$ cat src/rtl/mips_pkg.sv
// Shared MIPS-32 pipeline definitions: NOP encoding, default reset PC,
// fetch-stage state encoding and word-alignment helper.
package mips_pkg;

   localparam logic [31:0] NOP_INSTR        = 32'h0000_0000;
   localparam logic [31:0] DEFAULT_RESET_PC = 32'h0000_0000;

   typedef enum logic [1:0] {
      FS_BOOT    = 2'd0,
      FS_RUN     = 2'd1,
      FS_STALLED = 2'd2
   } fetch_state_e;

   function automatic logic [31:0] word_align(input logic [31:0] addr);
      return {addr[31:2], 2'b00};
   endfunction

endpackage

$ cat src/rtl/pc_next_sel.sv
// Next-PC priority mux: stall hold > taken branch > jump > PC+4.
// Redirect targets are forced word-aligned.
module pc_next_sel
   import mips_pkg::*;
(
   input  logic [31:0] pc,
   input  logic        stall,
   input  logic        branch_taken,
   input  logic [31:0] branch_target,
   input  logic        jump,
   input  logic [31:0] jump_target,
   output logic [31:0] pc_next,
   output logic [31:0] pc_plus4,
   output logic        redirect
);

   always_comb begin
      pc_plus4 = pc + 32'd4;
      redirect = !stall && (branch_taken || jump);
      pc_next  = pc_plus4;
      if (stall) begin
         pc_next = pc;
      end else if (branch_taken) begin
         pc_next = word_align(branch_target);
      end else if (jump) begin
         pc_next = word_align(jump_target);
      end
   end

endmodule

$ cat src/rtl/if_fetch_stage.sv
// MIPS-32 instruction-fetch stage: PC register, IF/ID pipeline register,
// fetch FSM and saturating stall/redirect event counters.
module if_fetch_stage
   import mips_pkg::*;
#(
   parameter logic [31:0] RESET_PC = DEFAULT_RESET_PC,
   parameter int unsigned CNT_W    = 16
) (
   input  logic              clk,
   input  logic              rst_n,
   input  logic              lw_use_control_stall,
   input  logic              branch_taken,
   input  logic [31:0]       branch_target,
   input  logic              jump,
   input  logic [31:0]       jump_target,
   output logic [31:0]       imem_addr,
   input  logic [31:0]       imem_rdata,
   output logic [31:0]       if_id_instr,
   output logic [31:0]       if_id_pc_plus4,
   output logic              if_id_valid,
   output logic [1:0]        fetch_state,
   output logic [CNT_W-1:0]  stall_count,
   output logic [CNT_W-1:0]  flush_count
);

   logic [31:0]      pc_q, pc_d;
   logic [31:0]      instr_q, instr_d;
   logic [31:0]      pc4_q, pc4_d;
   logic             valid_q, valid_d;
   fetch_state_e     state_q, state_d;
   logic [CNT_W-1:0] stall_cnt_q, stall_cnt_d;
   logic [CNT_W-1:0] flush_cnt_q, flush_cnt_d;

   logic [31:0] pc_next;
   logic [31:0] pc_plus4;
   logic        redirect;

   pc_next_sel u_pc_next_sel (
      .pc            (pc_q),
      .stall         (lw_use_control_stall),
      .branch_taken  (branch_taken),
      .branch_target (branch_target),
      .jump          (jump),
      .jump_target   (jump_target),
      .pc_next       (pc_next),
      .pc_plus4      (pc_plus4),
      .redirect      (redirect)
   );

   always_comb begin
      pc_d        = pc_next;
      instr_d     = instr_q;
      pc4_d       = pc4_q;
      valid_d     = valid_q;
      stall_cnt_d = stall_cnt_q;
      flush_cnt_d = flush_cnt_q;

      if (lw_use_control_stall) begin
         if (stall_cnt_q != '1) stall_cnt_d = stall_cnt_q + CNT_W'(1);
      end else if (redirect) begin
         instr_d = NOP_INSTR;
         pc4_d   = '0;
         valid_d = 1'b0;
         if (flush_cnt_q != '1) flush_cnt_d = flush_cnt_q + CNT_W'(1);
      end else begin
         instr_d = imem_rdata;
         pc4_d   = pc_plus4;
         valid_d = 1'b1;
      end
   end

   // BOOT leaves unconditionally on the first live edge; the stall still
   // freezes PC/IF/ID through the datapath above.
   always_comb begin
      state_d = state_q;
      unique case (state_q)
         FS_BOOT:    state_d = FS_RUN;
         FS_RUN:     state_d = lw_use_control_stall ? FS_STALLED : FS_RUN;
         FS_STALLED: state_d = lw_use_control_stall ? FS_STALLED : FS_RUN;
         default:    state_d = FS_BOOT;
      endcase
   end

   always_ff @(posedge clk) begin
      if (!rst_n) begin
         pc_q        <= RESET_PC;
         instr_q     <= NOP_INSTR;
         pc4_q       <= '0;
         valid_q     <= 1'b0;
         state_q     <= FS_BOOT;
         stall_cnt_q <= '0;
         flush_cnt_q <= '0;
      end else begin
         pc_q        <= pc_d;
         instr_q     <= instr_d;
         pc4_q       <= pc4_d;
         valid_q     <= valid_d;
         state_q     <= state_d;
         stall_cnt_q <= stall_cnt_d;
         flush_cnt_q <= flush_cnt_d;
      end
   end

   assign imem_addr      = pc_q;
   assign if_id_instr    = instr_q;
   assign if_id_pc_plus4 = pc4_q;
   assign if_id_valid    = valid_q;
   assign fetch_state    = state_q;
   assign stall_count    = stall_cnt_q;
   assign flush_count    = flush_cnt_q;

endmodule

$ cat config.mk
export PLATFORM = asap7
export DESIGN_NAME = if_fetch_stage
export DESIGN_NICKNAME = d
export VERILOG_FILES = /design/src/rtl/mips_pkg.sv /design/src/rtl/pc_next_sel.sv /design/src/rtl/if_fetch_stage.sv
export SDC_FILE = /design/constraint.sdc
export NUM_CORES = 1
export LEC_CHECK = 0
export ABC_CLOCK_PERIOD_IN_PS = 620
export BUFFER_PORTS_ARGS = -buffer_cell BUFx4_ASAP7_75t_R
export CAP_MARGIN = 30
export CELL_PAD_IN_SITES_DETAIL_PLACEMENT = 1
export CELL_PAD_IN_SITES_GLOBAL_PLACEMENT = 2
export CORE_MARGIN = 0.5
export CORE_UTILIZATION = 25
export CORNER = BC
export CTS_CLUSTER_SIZE = 12
export DETAILED_ROUTE_END_ITERATION = 12
export PLACE_DENSITY_LB_ADDON = 0.1
export SYNTH_ARGS = -nofsm -noshare
export SYNTH_HDL_FRONTEND = slang
export SYNTH_SLANG_ARGS = --single-unit
$ cat constraint.sdc
# times in ps, capacitances in fF
create_clock -name clk -period 620 [get_ports clk]
set_clock_uncertainty 5 [all_clocks]
set_input_delay 0 -clock clk [delete_from_list [all_inputs] [get_ports clk]]
set_output_delay 0 -clock clk [all_outputs]
set_load 2 [all_outputs]
==> summary.md, run 1 <==
| Metric | Value |
|---|---|
| Status | completed |
| Mean routed wirelength per cell | between 2 and 2.5 um |
| CTS-repair resized insts | 0 |
| FF-to-FF path depth | 7 |
| Non-filler instance count after layout | around 1400 |
| Reg2Reg Capture Point | imem_addr[21]$_SDFFE_PN0N_ |
| Synth Cell Area | roughly 99 um^2 |
| Pin count of the biggest net entering global routing | 65 |
| Final critical delay including setup and external delays | approximately 300 ps |
| Post-route setup TNS | 0 ps |
| Leakage power summed over all cells | 0.0954 uW |
| Critical setup path kind | flop to flop |
| Share of layout cells above drive strength 1 | 57.2% |
| Cells along the critical path | OR5x1 -> OR4x1 -> OR4x1 -> AND3x1 -> OAI22x1 -> BUFx2 -> BUFx2 |
| Number of distinct library cells after synthesis | 36 |
| Slowest cell on the critical path | OR4x1_ASAP7_75t_R |
| Part of the Yosys area used for sequential elements | 37.3% |
| Worst Path Max Fanout | 14 |
| Delay of the slowest critical-path stage | ~71 ps |
| Port buffer count | about 220 |
| Kind of start point of the critical path | flop |
| Mean instance size in the synthesized netlist | 0.123 um^2 |
| Root Driver | BUFx4_ASAP7_75t_R |
| Fraction of registers with async set or reset after synthesis | 0% |
| # nets final | approximately 1400 |
| Endpoint arrival time on the critical path | 350 ps |
| CP Data Required Time | about 670 ps |
| Slack of the worst reg-to-reg path | between 300 and 400 ps |
| Yosys warns | 1 |
| Startpoint of the lowest-slack hold path | lw_use_control_stall |
| Number of global-route vias before repair | slightly above 9000 |
| Maximum frequency from static timing analysis | 3320 MHz |
| Final setup violation count | 0 |
| Final Wtd Congestion | between 0.5 and 0.6 |
| Initial cell density of the core | 25.4% |
| Die Span X | about 21 um |
| Most common cell after layout, fill and taps aside | BUFx2_ASAP7_75t_R |
| Transition time of the tightest slew-check pin | approximately 160 ps |
| Total detailed-routing wirelength | 3240 um |
| Peak supply drop | around 2.1 mV |
| Max-cap violation count | 0 |
| Total CTS buffers | 17 |
| Nature of the critical path endpoint | flop |
| Post-synthesis register bit count | 127 |
| Leading register cell type out of synthesis | DFFHQNx1_ASAP7_75t_R |
| Number of nets with antenna violations after detailed routing | 0 |
| Remaining Overflow, GRT | 0 |
| Pwr/cell area | roughly 5900 mW/mm^2 |
| H-tree depth | 4 |
| # diodes | 0 |
| Hold Crit Depth | 3 |
| Setup repair after global routing missed its margin | false |
| Number of standard cells after synthesis | 807 |
| Core region area | just under 400 um^2 |
| Startpoint of the worst register-to-register path | imem_addr[2]$_SDFFE_PN0N_ |
| Wire length of the first global-routing pass | around 4800 um |
| Number of top-level pins | 232 |
| Source-to-sink clock delay at the later pin of the worst-skew pair | approximately 64 ps |
| Sink count of the clock tree | approximately 130 |
| Dpl cells | between 1000 and 1500 |
| Crit share post-route | approximately 49% |
| Detailed-routing wirelength on M2 | about 1400 um |
| Max-slew headroom | around 49% |
| Syn-to-layout area delta | 49.7% |
| Die extent in y | between 20 and 25 um |
| Class of the worst hold path | input pin to flop |
| Floorplan die area | between 400 and 500 um^2 |
| Post-DR vias/cell | about 6.5 |
| Hold Path End | if_id_pc_plus4[24]$_SDFFE_PN0N_ |
| Detail Placement HPWL | 2080 um |
| Top library cells by usage in the layout, fill and taps aside | 293 x BUFx2_ASAP7_75t_R, 224 x BUFx4_ASAP7_75t_R, 133 x INVx1_ASAP7_75t_R, 127 x DFFHQNx1_ASAP7_75t_R, 71 x AND2x2_ASAP7_75t_R |
| Routed via count | 9343 |
| Routed length on M4 | 182 um |
| GRT Resource Usage Total | under 10% |
| Number of DRC violations after detailed routing | 0 |
| Starting DRC count in detailed routing | between 150 and 200 |
| Number of endpoints with negative hold slack in the final report | 0 |
| Clock input transition at the sequential cells of the worst setup and hold paths | about 11 ps |
| Total length of routed M3 wires | approximately 1600 um |
| Clock buffer depth | 2 |
| First-pass iteration count of the detailed router | 4 |
| Row cnt | 73 |
| Max-slew violation count | 0 |
| TritonCTS clock tree | done |
[through the flow]
stage / setup slack (ps) / power, uW / utilization, % / hold slack, ps / area [um^2]
6_report: 319 / 871 / 38.0 / 3.38 / 149
5_1_grt: 309 / 897 / 38.0 / 0.232 / 149
4_1_cts: 321 / 870 / 36.9 / -25.6 / 145
3_5_place_dp: 325 / 469 / 31.2 / 19.7 / 122
3_3_place_gp: 326 / 469 / 31.2 / 19.8 / 122
2_1_floorplan: 385 / 421 / - / -1.12 / 99.5
[how the worst max path moves through the flow]
stage | endpoint | start | slack, ps | cells after the start
after global routing | imem_addr[21]$_SDFFE_PN0N_ | imem_addr[2]$_SDFFE_PN0N_ | 309 | 7
after global placement | if_id_pc_plus4[29]$_SDFFE_PN0N_ | imem_addr[2]$_SDFFE_PN0N_ | 326 | 5
after floorplan | flush_count[4]$_SDFFE_PN0P_ | flush_count[0]$_SDFFE_PN0P_ | 385 | 7
after CTS | imem_addr[16]$_SDFFE_PN0N_ | imem_addr[2]$_SDFFE_PN0N_ | 321 | 7
final | imem_addr[21]$_SDFFE_PN0N_ | imem_addr[2]$_SDFFE_PN0N_ | 319 | 7
after detailed placement | if_id_pc_plus4[29]$_SDFFE_PN0N_ | imem_addr[2]$_SDFFE_PN0N_ | 325 | 5
[layout make-up]
class                      instances  area (um^2)
tap                              146         4.26
clock buffer                      30         5.50
clock inverter                     1       0.0729
timing repair buffer             515         44.1
tie                                4        0.175
multi-input combinational        484         51.8
inverter                         133         5.82
fill                            2526          243
sequential                       127         37.0
[routing by layer]
layer | vias to the layer above | GRT usage, % | share of wire [%]
M7 | - | 0 | 0
M5 | 0 | 2.64 | 3.6
M3 | 360 | 17.8 | 48
M1 | 3734 | - | -
M2 | 5092 | 19.7 | 43
M6 | 0 | 0 | 0
M4 | 157 | 3.15 | 5.6
[worst max-delay path, delay by kind of cell, from the launching register on]
family | cells | cell delay [ps]
buffers and inverters | 2 | 26
AND/OR/NAND/NOR | 4 | 192
AO/OA/AOI/OAI | 1 | 11
flip-flops | 1 | 53
[flip-flops by register name, summed over array words and instances, names as in the netlist]
register / cells
fetch_state: 2
flush_count: 16
if_id_instr: 32
if_id_pc_plus4: 30
if_id_valid: 1
imem_addr: 30
stall_count: 16
[power breakdown]
| part | switching, uW | internal, uW | leakage [uW] |
|---|---|---|---|
| clock network | 132 | 241 | 0.00515 |
| logic | 64.4 | 98.8 | 0.0695 |
| registers | 12.5 | 323 | 0.0208 |
| total | 209 | 663 | 0.0954 |
[timing repair]
item / CTS / global route
endpoints found under the setup margin: 0 / 0
hold endpoints to repair: 106 / 61
setup buffers: 0 / 0
hold buffers: 232 / 57
[synthesized netlist by cell type, drive strengths merged, types with 4 or more instances]
| master | instances | share of area [%] |
|---|---|---|
| AO32 | 20 | 2.3 |
| OA211 | 31 | 3.6 |
| NOR2 | 13 | 1.1 |
| OR2 | 24 | 2.1 |
| OR5 | 10 | 1.2 |
| AO22 | 42 | 5.5 |
| XNOR2 | 9 | 1.5 |
| NAND2 | 22 | 1.9 |
| OAI21 | 31 | 3.6 |
| OR3 | 38 | 3.3 |
| OA21 | 43 | 4.4 |
| AOI211 | 8 | 1.4 |
| AND3 | 27 | 2.4 |
| AO31 | 4 | 0.94 |
| DFFHQN | 127 | 37 |
| AND2 | 71 | 6.3 |
| AOI21 | 8 | 0.94 |
| AO221 | 10 | 1.5 |
| AO21 | 28 | 2.5 |
| INV | 133 | 5.9 |
| OR4 | 30 | 3.1 |
| BUF | 62 | 4.7 |
[logic make-up after synthesis]
kind of cell | after synthesis | synth area share (%)
and+or+nand+nor | 238 | 21.9
other | 1 | 0.0440
xor gates and xnor gates | 10 | 1.61
AOI/OAI and AO/OA | 235 | 28.4
DFF | 127 | 37.3
buffers and inverters | 195 | 10.6
adders and majority gates | 1 | 0.132
Power figures use the tool's default switching activity.
==> run 2: changes to the inputs <==
ABC_CLOCK_PERIOD_IN_PS = 290   (was 620)
clock period = 290 ps   (was 620 ps; I/O delays follow)
==> run 2 against run 1 <==
- critical path type unchanged
- combinational power grew 120%
- first-iteration DRC count grew 1.3%
- non-clock buffer count grew 11
- utilization grew 0.35 points
- clock power grew 120%
- critical endpoint is now imem_addr[16]$_SDFFE_PN0N_
- die area is the same
- count of clock-buffer cells in the layout grew 2
- maximum frequency grew 9.2%
- critical path depth grew 1
- routed wire length shrank 1.9%
- via count shrank 0.67%
- final cell count grew 0.83%
==> summary.md, run 2 (synthesis results as in run 1) <==
| Metric | Value |
|---|---|
| Detail Placement HPWL | 2130 um (+2.4%) |
| Footprint of the multi-input gates | 51.8 um^2 (unchanged) |
| CP Data Required Time | 341 ps (-328 ps) |
| Delay of the slowest critical-path stage | 52 ps (-18 ps) |
| Initial cell density of the core | 25.4% (unchanged) |
| Post-route cell area | 150 um^2 (+0.92%) |
| Placed Area | 124 um^2 (+1.2%) |
| H-tree depth | 4 (unchanged) |
| Number of top-level pins | 232 (unchanged) |
| TritonCTS clock tree | done |
| Max-cap violation count | 0 (unchanged) |
| Die extent in y | 20.9 um (unchanged) |
| First-pass iteration count of the detailed router | 4 (unchanged) |
| Remaining Overflow, GRT | 0 (unchanged) |
| Core region area | 392 um^2 (unchanged) |
| Non-filler instance count after layout | 1452 (+0.83%) |
| Floorplan die area | 438 um^2 (unchanged) |
| Status | completed |
| Top library cells by usage in the layout, fill and taps aside | 290 x BUFx2_ASAP7_75t_R, 224 x BUFx4_ASAP7_75t_R, 133 x INVx1_ASAP7_75t_R, 127 x DFFHQNx1_ASAP7_75t_R, 71 x AND2x2_ASAP7_75t_R |
| CP dominant cell by count | BUFx2_ASAP7_75t_R |
| Endpoint arrival time on the critical path | 327 ps (-23 ps) |
| Worst setup timing slack at the placement stage | 40.7 ps (-284 ps) |
| Pin count of the biggest net entering global routing | 104 (+60%) |
| Row cnt | 73 (unchanged) |
| Syn-to-layout area delta | 51.0% |
| CTS-repair resized insts | 0 (unchanged) |
| Critical setup path kind | flop to flop |
| Number of global-route vias before repair | 9029 (-1.6%) |
| Sink count of the clock tree | 127 (unchanged) |
| Total detailed-routing wirelength | 3180 um (-1.9%) |
| Starting DRC count in detailed routing | 162 (+1.3%) |
| Peak supply drop | 4.67 mV (+120%) |
| Max-slew violation count | 0 (unchanged) |
| Dpl cells | 1135 (+1.3%) |
| Final Wtd Congestion | 0.554 (+0.11%) |
| Number of DRC violations after detailed routing | 0 (unchanged) |
| Setup repair after global routing missed its margin | false |
| Crit share post-route | 95.1% (+47 points) |
| Crit path setup slack, layout | 14.2 ps (-305 ps) |
| Port buffer count | 223 (unchanged) |
| Count of filler cells inserted in the layout | 2545 (+0.75%) |
| Post CTS Setup Buffer Count | 0 (unchanged) |
| Post-cts hold buffer count | 235 (+1.3%) |
| Post-route setup TNS | 0 ps (unchanged) |
| Transition time of the tightest slew-check pin | 144 ps (-20.3 ps) |
| Nature of the critical path endpoint | flop |
| Die Span X | 20.9 um (unchanged) |
| Wire length of the first global-routing pass | 4800 um (unchanged) |
| Number of nets with antenna violations after detailed routing | 0 (unchanged) |
| Share of layout cells above drive strength 1 | 57.6% (+0.39 points) |
| Clock buffer depth | 2 (unchanged) |
| Max-slew headroom | 54.9% (+6.3 points) |
| Leakage power summed over all cells | 0.0969 uW (+1.6%) |
| Most common cell after layout, fill and taps aside | BUFx2_ASAP7_75t_R |
| Worst Path Max Fanout | 8 (-6) |
| Routed via count | 9280 (-0.67%) |
| Total CTS buffers | 17 (unchanged) |
| Kind of start point of the critical path | flop |
| Hold_ws | 4.13 ps (+0.753 ps) |
| # diodes | 0 (unchanged) |
| Maximum frequency from static timing analysis | 3630 MHz (+9.2%) |
| Source-to-sink clock delay at the later pin of the worst-skew pair | 63 ps (about the same) |
| Pwr/cell area | 12600 mW/mm^2 (+110%) |
| Final setup violation count | 0 (unchanged) |
| Clock input transition at the sequential cells of the worst setup and hold paths | 12 ps (about the same) |
| Post-DR vias/cell | 6.39 (-1.5%) |
| Final critical delay including setup and external delays | 276 ps (-25.2 ps) |
| Area of all sequential standard cells | 37.0 um^2 (unchanged) |
| Flip-flop count of the largest register, all copies and words added | 32 (unchanged) |
| Cells along the critical path | OR5x1 -> OR4x1 -> BUFx3 -> OR3x1 -> AO221x1 -> BUFx2 -> AND2x2 -> BUFx2 |
| Mean routed wirelength per cell | 2.19 um (-2.7%) |
| Root Driver | BUFx4_ASAP7_75t_R |
| Number of endpoints with negative hold slack in the final report | 0 (unchanged) |
| Class of the worst hold path | input pin to flop |
| GRT Resource Usage Total | 8.90% (+0.014 points) |
| # nets final | 1394 (+0.80%) |
| Slowest cell on the critical path | OR4x1_ASAP7_75t_R |
run 2: cell types whose count changed in the layout (fill, tap and decap cells not counted):
cell	delta
BUFx2_ASAP7_75t_R	-3
BUFx12_ASAP7_75t_R	+1
BUFx3_ASAP7_75t_R	+13
BUFx6f_ASAP7_75t_R	+2
INVx3_ASAP7_75t_R	-1
run 2: final cells by class:
type	count	area share, %
multi-input cells	484	34.5
repair buffers	526	30.1
flip-flops and latches	127	24.7
inverters	133	3.88
clock buffers	32	3.87
well taps	146	2.84
tie cells	4	0.117
run 2: report_power, final:
group / leakage, uW / switching, uW / internal (uW)
Sequential: 0.0208 / 22.7 / 690
Clock: 0.00537 / 279 / 541
Combinational: 0.0708 / 142 / 214
run 2: worst paths after layout:
path / startpoint / end / slack, ps / cells after the start
max: imem_addr[3]$_SDFFE_PN0N_ / imem_addr[16]$_SDFFE_PN0N_ / 14 / 8
min: jump / if_id_pc_plus4[30]$_SDFFE_PN0N_ / 4 / 4
max reg2reg: imem_addr[3]$_SDFFE_PN0N_ / imem_addr[16]$_SDFFE_PN0N_ / 14 / 8
min reg2reg: if_id_pc_plus4[30]$_SDFFE_PN0N_ / if_id_pc_plus4[30]$_SDFFE_PN0N_ / 31 / 1
run 2: layer usage:
metal  global-route usage, %  vias to the layer above  wire [um]
M7                         0                        -          0
M6                         0                        0          0
M5                      2.18                        0        112
M4                      3.01                      157        207
M3                      17.9                      411       1520
M2                      20.2                     4955       1340
M1                         -                     3757          -
run 2: stage by stage:
step	total power, uW	util [%]
after floorplan	900	-
after global placement	1010	31.5
after detailed placement	1010	31.5
after CTS	1890	37.4
after global routing	1950	38.3
final	1890	38.3
run 2: critical path: cells and delay by family, from the launching register on:
kind            cells  cell delay [ps]
simple gates        4              135
buf+inv             3               54
compound gates      1               21
flops               1               51
==> run 3: changes to the inputs <==
==> constraint.sdc (replaced) <==
# times in ps, capacitances in fF
create_clock -name clk -period 290 [get_ports clk]
set_clock_uncertainty 5 [all_clocks]
set_input_delay 14.5 -clock clk [delete_from_list [all_inputs] [get_ports clk]]
set_output_delay 14.5 -clock clk [all_outputs]
set_load 2 [all_outputs]
==> run 3 against run 2 <==
- total power decreased by 3.2%
- sequential share of layout area increased by 1.0 points
- final area decreased by 4.0%
- utilization decreased by 1.5 points
- maximum frequency increased by 4.2%
- setup slack improved by 11 ps
- die area unchanged
- highest routed layer unchanged
==> summary.md, run 3 (synthesis results as in run 1) <==
| Metric | Value |
|---|---|
| Status | completed |
| Leakage power summed over all cells | 0.0924 uW (-4.6%) |
| # diodes | 0 (unchanged) |
| Most common cell after layout, fill and taps aside | BUFx4_ASAP7_75t_R |
| Final critical delay including setup and external delays | 265 ps (-11.1 ps) |
| # nets final | 1316 (-5.6%) |
| Total CTS buffers | 17 (unchanged) |
| TritonCTS clock tree | done |
| Share of layout cells above drive strength 1 | 54.9% (-2.7 points) |
| Internal power summed over all cells | 1390 uW (-3.9%) |
| Die extent in y | 20.9 um (unchanged) |
| Row cnt | 73 (unchanged) |
| Root Driver | BUFx4_ASAP7_75t_R |
| Routed via count | 9008 (-2.9%) |
| Total detailed-routing wirelength | 3170 um (-0.25%) |
| Total length of routed M3 wires | 1510 um (-0.33%) |
| Wire length of the first global-routing pass | 4810 um (+0.27%) |
| Clk pwr share | 42.7% (-0.7 points) |
| Peak supply drop | 4.69 mV (+0.59%) |
| Slowest cell on the critical path | OR4x1_ASAP7_75t_R |
| Proportion of power drawn by flip-flops and latches | 39.0% (+1.3 points) |
| Startpoint of the worst register-to-register path | imem_addr[3]$_SDFFE_PN0N_ |
| Floorplan die area | 438 um^2 (unchanged) |
| Reg2Reg Capture Point | imem_addr[16]$_SDFFE_PN0N_ |
| Final Wtd Congestion | 0.559 (+0.99%) |
| Port buffer count | 223 (unchanged) |
| Core region area | 392 um^2 (unchanged) |
| Die Span X | 20.9 um (unchanged) |
| Syn-to-layout area delta | 45.0% |
| Source-to-sink clock delay at the later pin of the worst-skew pair | 63 ps (about the same) |
| Delay of the slowest critical-path stage | 54 ps (about the same) |
| Remaining Overflow, GRT | 0 (unchanged) |
| Pin count of the biggest net entering global routing | 81 (-22%) |
| Number of DRC violations after detailed routing | 0 (unchanged) |
| Crit share post-route | 91.2% (-3.8 points) |
| Switching part of the total | 24.1% (+0.57 points) |
| Clock input transition at the sequential cells of the worst setup and hold paths | 11 ps (about the same) |
| Critical setup path kind | flop to flop |
| Max-cap violation count | 0 (unchanged) |
| Max-slew violation count | 0 (unchanged) |
| Class of the worst hold path | input pin to flop |
| Flip-flop count of the largest register, all copies and words added | 32 (unchanged) |
| Post-route cell area | 144 um^2 (-4.0%) |
| Post-DR vias/cell | 6.56 (+2.6%) |
| Endpoint arrival time on the critical path | 316 ps (-11 ps) |
| Clock buffer depth | 2 (unchanged) |
| Kind of start point of the critical path | flop |
| Crit path to | imem_addr[16]$_SDFFE_PN0N_ |
| Worst Path Max Fanout | 8 (unchanged) |
| Max-slew headroom | 62.5% (+7.6 points) |
| Top library cells by usage in the layout, fill and taps aside | 224 x BUFx4_ASAP7_75t_R, 211 x BUFx2_ASAP7_75t_R, 133 x INVx1_ASAP7_75t_R, 127 x DFFHQNx1_ASAP7_75t_R, 71 x AND2x2_ASAP7_75t_R |
| Worst setup path start | imem_addr[3]$_SDFFE_PN0N_ |
| CP Data Required Time | 341 ps (about the same) |
| First-pass iteration count of the detailed router | 4 (unchanged) |
| Portion of total power attributed to combinational logic | 18.3% (-0.6 points) |
| FF-to-FF path depth | 7 (-1) |
| Routed length on M4 | 180 um (-13%) |
| Placed Area | 124 um^2 (unchanged) |
| Cells along the critical path | OR5x1 -> OR4x1 -> BUFx3 -> OR3x1 -> AO221x1 -> AND2x2 -> BUFx2 |
| CTS-repair resized insts | 0 (unchanged) |
| Post-layout total power | 1830 uW (-3.2%) |
| Number of nets with antenna violations after detailed routing | 0 (unchanged) |
| Slack of the worst reg-to-reg path | 25 ps (+11 ps) |
| GRT Resource Usage Total | 8.91% (+0.015 points) |
| Detail Placement HPWL | 2180 um (+2.3%) |
| Maximum frequency from static timing analysis | 3780 MHz (+4.2%) |
| Final setup violation count | 0 (unchanged) |
| Nature of the critical path endpoint | flop |
| Switching power of the nets | 440 uW (-0.84%) |
| Post-route setup TNS | 0 ps (unchanged) |
| Detailed-routing wirelength on M2 | 1370 um (+2.0%) |
| Pwr/cell area | 12700 mW/mm^2 (+0.85%) |
| Starting DRC count in detailed routing | 146 (-9.9%) |
| Number of endpoints with negative hold slack in the final report | 0 (unchanged) |
| Mean routed wirelength per cell | 2.31 um (+5.4%) |
| Number of top-level pins | 232 (unchanged) |
| Sink count of the clock tree | 127 (unchanged) |
| Transition time of the tightest slew-check pin | 120 ps (-24.3 ps) |
| Number of global-route vias before repair | 9130 (+1.1%) |
| H-tree depth | 4 (unchanged) |
| Setup repair after global routing missed its margin | false |
| Initial cell density of the core | 25.4% (unchanged) |
-- run 3: worst max-delay path: cells and delay by family (launching register included) --
kind / cells / cell delay, ps
AOI/OAI and AO/OA: 1 / 21
DFF: 1 / 51
buffers and inverters: 2 / 41
and+or+nand+nor: 4 / 137
-- run 3: through the flow --
stage,hold slack [ps],setup slack (ps),std cells,util (%)
floorplan,13.4,55.2,810,-
global placement,30.4,39.1,1135,31.5
detailed placement,30.5,39.9,1135,31.5
CTS,0.428,25.2,1374,36.8
global route,0.807,18.3,1374,36.8
finish,3.95,25.4,1374,36.8
-- run 3: worst min-delay path by stage --
| stage | cells past startpoint | end | startpoint |
|---|---|---|---|
| after floorplan | 2 | imem_addr[21]$_SDFFE_PN0N_ | branch_target[21] |
| after global placement | 1 | if_id_pc_plus4[30]$_SDFFE_PN0N_ | if_id_pc_plus4[30]$_SDFFE_PN0N_ |
| after detailed placement | 1 | if_id_pc_plus4[30]$_SDFFE_PN0N_ | if_id_pc_plus4[30]$_SDFFE_PN0N_ |
| after CTS | 3 | if_id_pc_plus4[22]$_SDFFE_PN0N_ | rst_n |
| after global routing | 5 | imem_addr[4]$_SDFFE_PN0N_ | jump_target[4] |
| final | 3 | if_id_pc_plus4[22]$_SDFFE_PN0N_ | rst_n |
-- run 3: power by group through the flow --
stage	sequential, uW	clock (uW)	combinational, uW
global placement	732	0	276
floorplan	727	0	173
CTS	713	797	338
finish	712	781	335
global route	714	819	352
detailed placement	732	0	275
-- run 3: layer usage --
layer	track usage, %	up-vias	part of all wire [%]
M1	-	3601	-
M2	20.5	4863	43
M3	17.9	380	48
M4	2.61	164	5.7
M5	2.43	0	3.4
M6	0	0	0
M7	0	-	0
-- run 3: cell type report --
cell class              count  area [um^2]
fillers                  2481          248
multi-input cells         484         51.8
repair buffers            448         39.5
flip-flops and latches    127         37.0
inverters                 133         5.82
clock buffers              31         5.41
well taps                 146         4.26
tie cells                   4        0.175
clock inverters             1       0.0729
-- run 3: what timing repair did --
action                    in CTS  in global routing
hold buffers                 207                  0
setup buffers                  0                  0
hold endpoints to repair      77                  0
